## src/rtl/pa_soc_uart_tx_pkg.sv

```systemverilog
// Shared types and helpers for the SoC UART transmitter and its FIFO.
// Fallback rates for builds that do not pull in pa_soc_param.v first.
`ifndef CPU_FREQ_HZ
`define CPU_FREQ_HZ 50_000_000
`endif
`ifndef UART_BAUD_RATE
`define UART_BAUD_RATE 115200
`endif

package pa_soc_uart_tx_pkg;

  typedef enum logic [1:0] {
    ST_IDLE  = 2'd0,
    ST_START = 2'd1,
    ST_DATA  = 2'd2,
    ST_STOP  = 2'd3
  } uart_tx_state_e;

  localparam int UART_DATA_BITS = 8;

  function automatic int baud_div(input int clk_hz, input int baud);
    return clk_hz / baud;
  endfunction

endpackage

```

## src/rtl/pa_soc_uart_fifo.sv

```systemverilog
// Synchronous FIFO with push/pop, full/empty and occupancy; shared by the UART
// transmitter and, later, the receiver.
module pa_soc_uart_fifo
  import pa_soc_uart_tx_pkg::*;
#(
  parameter int WIDTH = 8,
  parameter int DEPTH = 8
) (
  input  logic                         clk_i,
  input  logic                         rst_n_i,
  input  logic                         push_i,
  input  logic [WIDTH-1:0]             push_data_i,
  input  logic                         pop_i,
  output logic [WIDTH-1:0]             head_o,
  output logic                         full_o,
  output logic                         empty_o,
  output logic [$clog2(DEPTH+1)-1:0]   level_o
);

  localparam int PTR_W = $clog2(DEPTH);
  localparam int LVL_W = $clog2(DEPTH + 1);

  if (DEPTH < 2 || (DEPTH & (DEPTH - 1)) != 0) begin : g_depth_check
    $error("pa_soc_uart_fifo: DEPTH must be a power of 2 and at least 2");
  end

  logic [WIDTH-1:0] mem [DEPTH];
  logic [PTR_W-1:0] wr_ptr;
  logic [PTR_W-1:0] rd_ptr;
  logic [LVL_W-1:0] count;
  logic             do_push;
  logic             do_pop;

  assign full_o  = (count == LVL_W'(DEPTH));
  assign empty_o = (count == '0);
  assign level_o = count;
  assign head_o  = mem[rd_ptr];
  assign do_push = push_i & ~full_o;
  assign do_pop  = pop_i & ~empty_o;

  // Power-of-two depth lets the pointers wrap by plain overflow.
  always_ff @(posedge clk_i or negedge rst_n_i) begin
    if (!rst_n_i) begin
      wr_ptr <= '0;
      rd_ptr <= '0;
      count  <= '0;
    end else begin
      if (do_push) wr_ptr <= wr_ptr + PTR_W'(1);
      if (do_pop)  rd_ptr <= rd_ptr + PTR_W'(1);
      case ({do_push, do_pop})
        2'b10:   count <= count + LVL_W'(1);
        2'b01:   count <= count - LVL_W'(1);
        default: count <= count;
      endcase
    end
  end

  always_ff @(posedge clk_i) begin
    if (do_push) mem[wr_ptr] <= push_data_i;
  end

endmodule

```

## src/rtl/pa_soc_uart_tx.sv

```systemverilog
// SoC-side 8N1 UART transmitter: FIFO-buffered bytes serialised on txd with a
// registered output and back-to-back frames when the FIFO stays non-empty.
module pa_soc_uart_tx
  import pa_soc_uart_tx_pkg::*;
#(
  parameter int CLK_FREQ_HZ = `CPU_FREQ_HZ,
  parameter int BAUD_RATE   = `UART_BAUD_RATE,
  parameter int FIFO_DEPTH  = 8
) (
  input  logic                              clk_i,
  input  logic                              rst_n_i,
  input  logic                              wr_en_i,
  input  logic [7:0]                        wr_data_i,
  output logic                              wr_ready_o,
  output logic                              busy_o,
  output logic [$clog2(FIFO_DEPTH+1)-1:0]   level_o,
  output logic                              tx_done_o,
  output logic                              txd
);

  localparam int DIV   = baud_div(CLK_FREQ_HZ, BAUD_RATE);
  localparam int CNT_W = (DIV >= 2) ? $clog2(DIV) : 1;
  localparam logic [CNT_W-1:0] CNT_LAST = CNT_W'(DIV - 1);
  localparam logic [2:0]       BIT_LAST = 3'(UART_DATA_BITS - 1);

  if (DIV < 2) begin : g_div_check
    $error("pa_soc_uart_tx: CLK_FREQ_HZ / BAUD_RATE must be at least 2");
  end

  uart_tx_state_e   state_q, state_d;
  logic [CNT_W-1:0] cnt_q, cnt_d;
  logic [2:0]       bit_idx_q, bit_idx_d;
  logic [7:0]       shift_q, shift_d;
  logic             txd_d;
  logic             baud_last;
  logic             fifo_pop;
  logic             fifo_full;
  logic             fifo_empty;
  logic [7:0]       fifo_head;

  pa_soc_uart_fifo #(
    .WIDTH (8),
    .DEPTH (FIFO_DEPTH)
  ) u_fifo (
    .clk_i       (clk_i),
    .rst_n_i     (rst_n_i),
    .push_i      (wr_en_i & ~fifo_full),
    .push_data_i (wr_data_i),
    .pop_i       (fifo_pop),
    .head_o      (fifo_head),
    .full_o      (fifo_full),
    .empty_o     (fifo_empty),
    .level_o     (level_o)
  );

  assign wr_ready_o = ~fifo_full;
  assign busy_o     = (state_q != ST_IDLE) | ~fifo_empty;
  assign baud_last  = (cnt_q == CNT_LAST);
  assign tx_done_o  = (state_q == ST_STOP) & baud_last;

  // txd is derived from the next state so the pin flips on the same edge as the FSM.
  always_comb begin
    state_d   = state_q;
    cnt_d     = cnt_q;
    bit_idx_d = bit_idx_q;
    shift_d   = shift_q;
    fifo_pop  = 1'b0;
    txd_d     = 1'b1;
    case (state_q)
      ST_IDLE: begin
        if (!fifo_empty) begin
          fifo_pop = 1'b1;
          shift_d  = fifo_head;
          cnt_d    = '0;
          state_d  = ST_START;
        end
      end
      ST_START: begin
        if (baud_last) begin
          cnt_d     = '0;
          bit_idx_d = '0;
          state_d   = ST_DATA;
        end else begin
          cnt_d = cnt_q + CNT_W'(1);
        end
      end
      ST_DATA: begin
        if (baud_last) begin
          cnt_d = '0;
          if (bit_idx_q == BIT_LAST) begin
            state_d = ST_STOP;
          end else begin
            bit_idx_d = bit_idx_q + 3'd1;
            shift_d   = {1'b0, shift_q[7:1]};
          end
        end else begin
          cnt_d = cnt_q + CNT_W'(1);
        end
      end
      ST_STOP: begin
        if (baud_last) begin
          cnt_d = '0;
          if (!fifo_empty) begin
            fifo_pop = 1'b1;
            shift_d  = fifo_head;
            state_d  = ST_START;
          end else begin
            state_d = ST_IDLE;
          end
        end else begin
          cnt_d = cnt_q + CNT_W'(1);
        end
      end
      default: state_d = ST_IDLE;
    endcase
    case (state_d)
      ST_START: txd_d = 1'b0;
      ST_DATA:  txd_d = shift_d[0];
      default:  txd_d = 1'b1;
    endcase
  end

  always_ff @(posedge clk_i or negedge rst_n_i) begin
    if (!rst_n_i) begin
      state_q   <= ST_IDLE;
      cnt_q     <= '0;
      bit_idx_q <= '0;
      shift_q   <= '0;
      txd       <= 1'b1;
    end else begin
      state_q   <= state_d;
      cnt_q     <= cnt_d;
      bit_idx_q <= bit_idx_d;
      shift_q   <= shift_d;
      txd       <= txd_d;
    end
  end

endmodule

```

## config.mk

```make
export PLATFORM = asap7
export DESIGN_NAME = pa_soc_uart_tx
export DESIGN_NICKNAME = d
export VERILOG_FILES = /design/src/rtl/pa_soc_uart_tx_pkg.sv /design/src/rtl/pa_soc_uart_fifo.sv /design/src/rtl/pa_soc_uart_tx.sv
export SDC_FILE = /design/constraint.sdc
export NUM_CORES = 1
export LEC_CHECK = 0
export BUFFER_PORTS_ARGS = -buffer_cell BUFx2_ASAP7_75t_R
export CAP_MARGIN = 10
export CORE_ASPECT_RATIO = 0.7
export CORE_UTILIZATION = 30
export CORNER = WC
export CTS_CLUSTER_DIAMETER = 20
export DETAILED_ROUTE_END_ITERATION = 12
export PLACE_DENSITY = 0.56
export SYNTH_ARGS = -nofsm -noshare
export SYNTH_HDL_FRONTEND = slang
export SYNTH_SLANG_ARGS = --single-unit
export TNS_END_PERCENT = 100
```

## constraint.sdc

```tcl
# times in ps, capacitances in fF
create_clock -name clk_i -period 790 [get_ports clk_i]
set_input_delay 39.5 -clock clk_i [delete_from_list [all_inputs] [get_ports clk_i]]
set_output_delay 39.5 -clock clk_i [all_outputs]
set_load 2 [all_outputs]
```

==> flow_metrics.py, run 1 <==
metrics = {
    "run_status": {
        "status": "complete, but fails checks",
        "violations": "negative hold slack",
    },
    "setup_path": {
        "slowest_delay_ps": 154,
        "worstPathCellList": "INVx1, AND5x1, AO21x1, NAND3x1, INVx2, FAx1, AO21x1, OAI22x1, XNOR2x2",
        "r2r_cells": 9,
        "cp_data_arrival_time_ps": 663,
        "r2r-end": "u_fifo.level_o[2]",
        "required_ps": 866,
        "crit_fanout": 11,
        "critPathKind": "register to register",
        "end_kind": "register",
        "crit_slowest_cell": "DFFASRHQNx1",
        "crit_top_cell": "AO21x1",
        "rr_startpoint": "state_q[1]",
        "r2r_slack_ps": 204,
        "cp-start-kind": "register",
    },
    "routing": {
        "vias": 4624,
        "wl_per_cell_um": 1.95,
        "drc_errors": 0,
        "dr.pass1.iters": 4,
        "ant_nets": 0,
        "routed_via_density": 6.87,
        "drt-initial-drc-count": 128,
        "routed_wl_um": 1310,
    },
    "pwr": {
        "leakage_nw": 767,
        "max-vdd-ir-drop_mv": 1.32,
        "power-per-cell-area_nw_per_um2": 6290,
    },
    "timing": {
        "hold_slack_ps": -0.0470,
        "finalMaxSlewViolations": 0,
        "finClkSkew_ps": 7.15,
        "rsz0062_at_grt": "false",
        "fmax_ghz": 1.71,
        "hold_viol": 1,
        "setup_viol": 0,
        "max-slew-margin-rel_pct": 21.0,
        "min_period_over_period_pct": 74.2,
        "min_period_ps": 586,
        "worst_pin_slew_ps": 253,
        "fin_setup_tns_ps": 0,
    },
    "synth": {
        "avgSynthCellArea_sq_um": 0.132,
        "ys.warnings.count": 1,
        "synth_compound_area_share_pct": 22.3,
        "synthXorXnorAreaFrac_pct": 2.28,
        "seq_area_frac_synth_pct": 44.4,
        "synth_comb_area_leader": "simple AND/OR/NAND/NOR gates",
        "ys_seq_elements": 97,
        "synth_simple_gate_area_share_pct": 22.4,
        "synth_adder_area_share_pct": 0.291,
        "synthFlopType": "DFFHQNx1",
        "postSynthCellCount": 533,
        "async_flop_share_pct": 34.0,
        "ys_types": 36,
        "synthesis.area_sq_um": 70.3,
    },
    "clock_network": {
        "clk_latency_ps": 97,
        "postCtsSetupBuffers": 0,
        "root_buffer": "BUFx4",
        "clkTransAtPathRegs_ps": 44,
        "ctsHtreeMaxLevel": 3,
        "cts_buffer_depth": 2,
        "cts_made_buffers": 9,
        "cts_tree": "built",
        "clock-sinks": 97,
    },
    "cells_and_area": {
        "fill_cells": 1075,
        "layout_common_cells": "83 x AO21x1, 64 x DFFHQNx1, 60 x INVx1",
        "final_area_sq_um": 75.5,
        "syn_to_final_growth_pct": 7.43,
        "nNetsFinal": 586,
        "antenna_cells": 0,
        "drive_above_1_share_pct": 22.8,
        "final_common_cell": "AO21x1",
    },
    "floorplan": {
        "initial_core_util_pct": 30.3,
        "die_w_um": 20.3,
        "coreArea_sq_um": 232,
        "die-height_um": 14.8,
        "io_pins": 19,
        "num_rows": 47,
        "die-area_sq_um": 300,
    },
    "grt": {
        "grt_max_degree": 50,
        "first_global_vias": 4213,
        "grt.overflow.total": 0,
        "grt_pass1_wl_um": 2090,
        "track_usage_pct": 5.54,
    },
    "flow_run": {
        "drv_cap": 0,
    },
    "place": {
        "io_buffer_count": 18,
        "place_congestion": 0.520,
        "post-dp-hpwl_um": 898,
        "placed_cell_area_sq_um": 72.8,
    },
    "worst_hold_path": {
        "hold_path.class": "primary input to asynchronous set/reset pin",
    },
}
==> worst max path at each step <==
stage,from,end,depth (start not counted)
finish,state_q[1],u_fifo.level_o[2],9
global route,state_q[1],u_fifo.level_o[2],9
CTS,state_q[1],u_fifo.level_o[2],9
detailed placement,state_q[1],u_fifo.level_o[2],9
global placement,state_q[1],u_fifo.level_o[2],9
floorplan,cnt_q[4],u_fifo.level_o[2],9
==> what timing repair did <==
action / CTS / global route
endpoints found under the hold margin: 96 / 0
gates resized for setup: 0 / 0
endpoints found under the setup margin: 0 / 0
hold buffers: 9 / 0
==> cells in the mapped netlist, types with 10 or more instances <==
cell type / n / area share [%]
OA21x2: 19 / 2.8
BUFx3: 10 / 1.2
BUFx2: 14 / 1.5
AO21x1: 83 / 10
NOR2x1: 58 / 7.2
DFFHQNx1: 64 / 27
DFFASRHQNx1: 33 / 18
AND3x1: 10 / 1.2
OAI21x1: 10 / 1.7
OR3x1: 21 / 2.6
OA211x2: 33 / 5.5
INVx1: 60 / 3.7
NAND2x1: 51 / 6.3
==> routing by layer <==
layer | wire (um) | vias to the layer above | share of wire, % | GRT usage, %
M2 | 600 | 2586 | 46 | 13.8
M1 | - | 1819 | - | -
M3 | 593 | 200 | 45 | 10.1
M7 | 0 | - | 0 | 0
M6 | 0 | 0 | 0 | 0
M4 | 94 | 19 | 7.2 | 1.81
M5 | 23 | 0 | 1.8 | 1.36
==> cell families after synthesis <==
| family | Yosys count |
|---|---|
| flops | 97 |
| xor+xnor | 10 |
| other cells | 1 |
| buf+inv | 94 |
| simple gates | 173 |
| compound gates | 157 |
| fa+ha+maj | 1 |
==> per-stage QoR <==
step                cells  total power [mW]  setup slack [ps]  util (%)  hold slack [ps]
floorplan             565             0.390               284         -            -3.34
global placement      648             0.402               221      31.4             95.1
detailed placement    648             0.406               209      31.4             95.1
CTS                   673             0.477               205      32.6             2.16
global route          673             0.494               182      32.6             1.26
finish                673             0.475               204      32.6          -0.0470
==> final cells by class <==
| cell class | count | area (sq um) | share of cell area (%) |
|---|---|---|---|
| multi-input combinational | 341 | 33.2 | 44.0 |
| sequential | 97 | 31.2 | 41.3 |
| inverter | 63 | 2.81 | 3.73 |
| tap | 94 | 2.74 | 3.63 |
| timing repair buffer | 29 | 2.13 | 2.82 |
| clock buffer | 13 | 1.76 | 2.34 |
| tie | 33 | 1.44 | 1.91 |
| clock inverter | 3 | 0.219 | 0.290 |
==> power breakdown <==
part / total [mW] / internal (mW) / switching [mW]
registers: 0.237 / 0.195 / 0.0412
logic: 0.166 / 0.0937 / 0.0714
clock network: 0.0725 / 0.0346 / 0.0379
==> worst max-delay path: cells and delay by family, from the launching register on <==
kind | cells | cell delay [ps]
adder cells (fa/ha/maj) | 1 | 48
buffers and inverters | 2 | 86
AND/OR/NAND/NOR | 2 | 109
XOR/XNOR | 1 | 49
AO/OA/AOI/OAI | 3 | 117
flip-flops | 1 | 154
==> flip-flops by register name (all words and copies together), names as in the netlist <==
name	count
cnt_q	9
txd	1
u_fifo.mem	64
u_fifo.wr_ptr	3
shift_q	8
bit_idx_q	3
u_fifo.rd_ptr	3
u_fifo.level_o	4
state_q	2
Power figures use the tool's default switching activity.
==> run 2: changes to the inputs <==
- clock period: 790 -> 550 ps (I/O delays scaled with it)
==> run 2 against run 1 <==
Net effect:
- highest routed layer unchanged
- critical path depth fell by 1
- sequential cell count did not move
- total power rose by 42%
- sequential share of layout area fell by 1.2 points
- the run now ends clean
==> flow_metrics.py, run 2 (synthesis results as in run 1) <==
metrics = {
    "timing": {
        "fmax_ghz": 1.94,
        "rsz0062_at_grt": "false",
        "fin_setup_tns_ps": 0,
        "setup_viol": 0,
        "max-slew-margin-rel_pct": 32.4,
        "finalMaxSlewViolations": 0,
        "worst_pin_slew_ps": 216,
        "finClkSkew_ps": 8.06,
        "min_period_ps": 516,
        "hold_viol": 0,
        "min_period_over_period_pct": 93.8,
    },
    "floorplan": {
        "die_w_um": 20.3,
        "initial_core_util_pct": 30.3,
        "num_rows": 47,
        "io_pins": 19,
        "coreArea_sq_um": 232,
        "die-height_um": 14.8,
        "die-area_sq_um": 300,
    },
    "setup_path": {
        "cp_data_arrival_time_ps": 589,
        "end_kind": "register",
        "rr_startpoint": "u_fifo.level_o[2]",
        "crit_fanout": 7,
        "required_ps": 623,
        "cp-start-kind": "register",
        "r2r-end": "u_fifo.level_o[2]",
        "r2r_slack_ps": 34,
        "r2r_cells": 8,
        "critPathKind": "register to register",
    },
    "pwr": {
        "p_switching_uw": 218,
        "max-vdd-ir-drop_mv": 1.95,
        "power-per-cell-area_nw_per_um2": 8690,
        "swShare_pct": 32.3,
        "clockPowerShare_pct": 13.6,
        "leakage_nw": 807,
        "p_int_uw": 457,
        "seq_power_share_pct": 50.4,
        "combPwrFrac_pct": 36.0,
    },
    "worst_hold_path": {
        "min_path_cells": 4,
        "hold_path.class": "primary input to register",
        "hp-start": "wr_data_i[3]",
        "hold_path_end": "u_fifo.mem[6][3]",
    },
    "clock_network": {
        "ctsHtreeMaxLevel": 3,
        "cts_buffer_depth": 2,
        "clk_latency_ps": 99,
        "root_buffer": "BUFx4",
        "cts_tree": "built",
        "postCtsSetupBuffers": 0,
        "postCtsHoldBufs": 30,
        "cts_resized": 0,
        "clkTransAtPathRegs_ps": 39,
        "clock-sinks": 97,
        "cts_made_buffers": 9,
    },
    "place": {
        "io_buffer_count": 18,
        "placedCellCount": 660,
        "place_congestion": 0.545,
        "post-dp-hpwl_um": 930,
    },
    "cells_and_area": {
        "fin_cells": 706,
        "antenna_cells": 0,
        "layout_common_cells": "83 x AO21x1, 64 x DFFHQNx1, 60 x INVx1, 60 x BUFx2, 58 x NOR2x1",
        "multi_input_area_sq_um": 33.2,
        "drive_above_1_share_pct": 27.0,
        "top_regs": "u_fifo.mem x64, cnt_q x9, shift_q x8",
        "largest_reg_flops": 64,
        "fill_cells": 1041,
        "seq_area_sq_um": 31.2,
        "syn_to_final_growth_pct": 10.6,
        "nNetsFinal": 619,
        "final_common_cell": "AO21x1",
        "max_flop_register": "u_fifo.mem",
    },
    "routing": {
        "routed_via_density": 6.85,
        "drc_errors": 0,
        "routed_wl_um": 1380,
        "dr.pass1.iters": 4,
        "vias": 4837,
        "ant_nets": 0,
        "wl_per_cell_um": 1.96,
        "drt-initial-drc-count": 133,
    },
    "flow_run": {
        "drv_cap": 0,
    },
    "grt": {
        "first_global_vias": 4378,
        "track_usage_pct": 5.89,
        "grt.overflow.total": 0,
        "grt_pass1_wl_um": 2210,
        "grt_max_degree": 47,
    },
    "run_status": {
        "status": "finished, final reports clean",
    },
}
==> run 2: area by class of cell <==
class	instances	share of cell area, %
inverters	63	3.62
multi-input cells	341	42.7
repair buffers	62	5.97
tie cells	33	1.86
well taps	94	3.53
clock buffers	14	1.97
clock inverters	2	0.188
flip-flops and latches	97	40.1
==> run 2: worst max-delay path by stage <==
stage / from / end / slack, ps / cells after the start
2_1_floorplan: cnt_q[4] / u_fifo.level_o[2] / 44 / 9
3_3_place_gp: u_fifo.level_o[2] / u_fifo.level_o[2] / 61 / 8
3_5_place_dp: u_fifo.level_o[2] / u_fifo.level_o[2] / 40 / 8
4_1_cts: cnt_q[4] / u_fifo.level_o[2] / 38 / 9
5_1_grt: u_fifo.level_o[2] / u_fifo.level_o[2] / 22 / 8
6_report: u_fifo.level_o[2] / u_fifo.level_o[2] / 34 / 8
==> run 2: critical path, cell delays in order (launching register included) <==
cell and delay, ps:
DFFASRHQNx1 118, AND3x2 52, AO21x1 66, NAND3x1 61, INVx2 29, FAx1 50, AO21x1 43, OAI22x1 21
XNOR2x2 50
==> run 2: per-stage QoR <==
stage	setup WS [ps]	utilization [%]	cell area (sq um)	power, mW	hold slack [ps]
after floorplan	44.0	-	71.7	0.560	-15.3
after detailed placement	40.3	31.9	73.8	0.586	83.0
after global routing	21.6	33.5	77.7	0.702	11.0
after global placement	60.6	31.9	73.8	0.580	82.8
final	34.0	33.5	77.7	0.675	17.6
after CTS	38.1	33.5	77.7	0.678	15.7
==> run 2: power groups by stage <==
stage	clock (mW)	combinational, mW	sequential [mW]
6_report	0.0918	0.243	0.340
5_1_grt	0.0985	0.258	0.345
4_1_cts	0.0936	0.244	0.340
3_5_place_dp	0	0.239	0.347
3_3_place_gp	0	0.235	0.345
2_1_floorplan	0	0.220	0.340
==> run 2: per-layer routing <==
layer,GRT usage (%),share of wire [%],up-vias,routed length [um]
M3,10.7,44,207,615
M6,0,0,0,0
M5,1.57,2.0,0,27
M2,14.7,47,2720,646
M7,0,0,-,0
M1,-,-,1885,-
M4,1.72,6.8,25,94
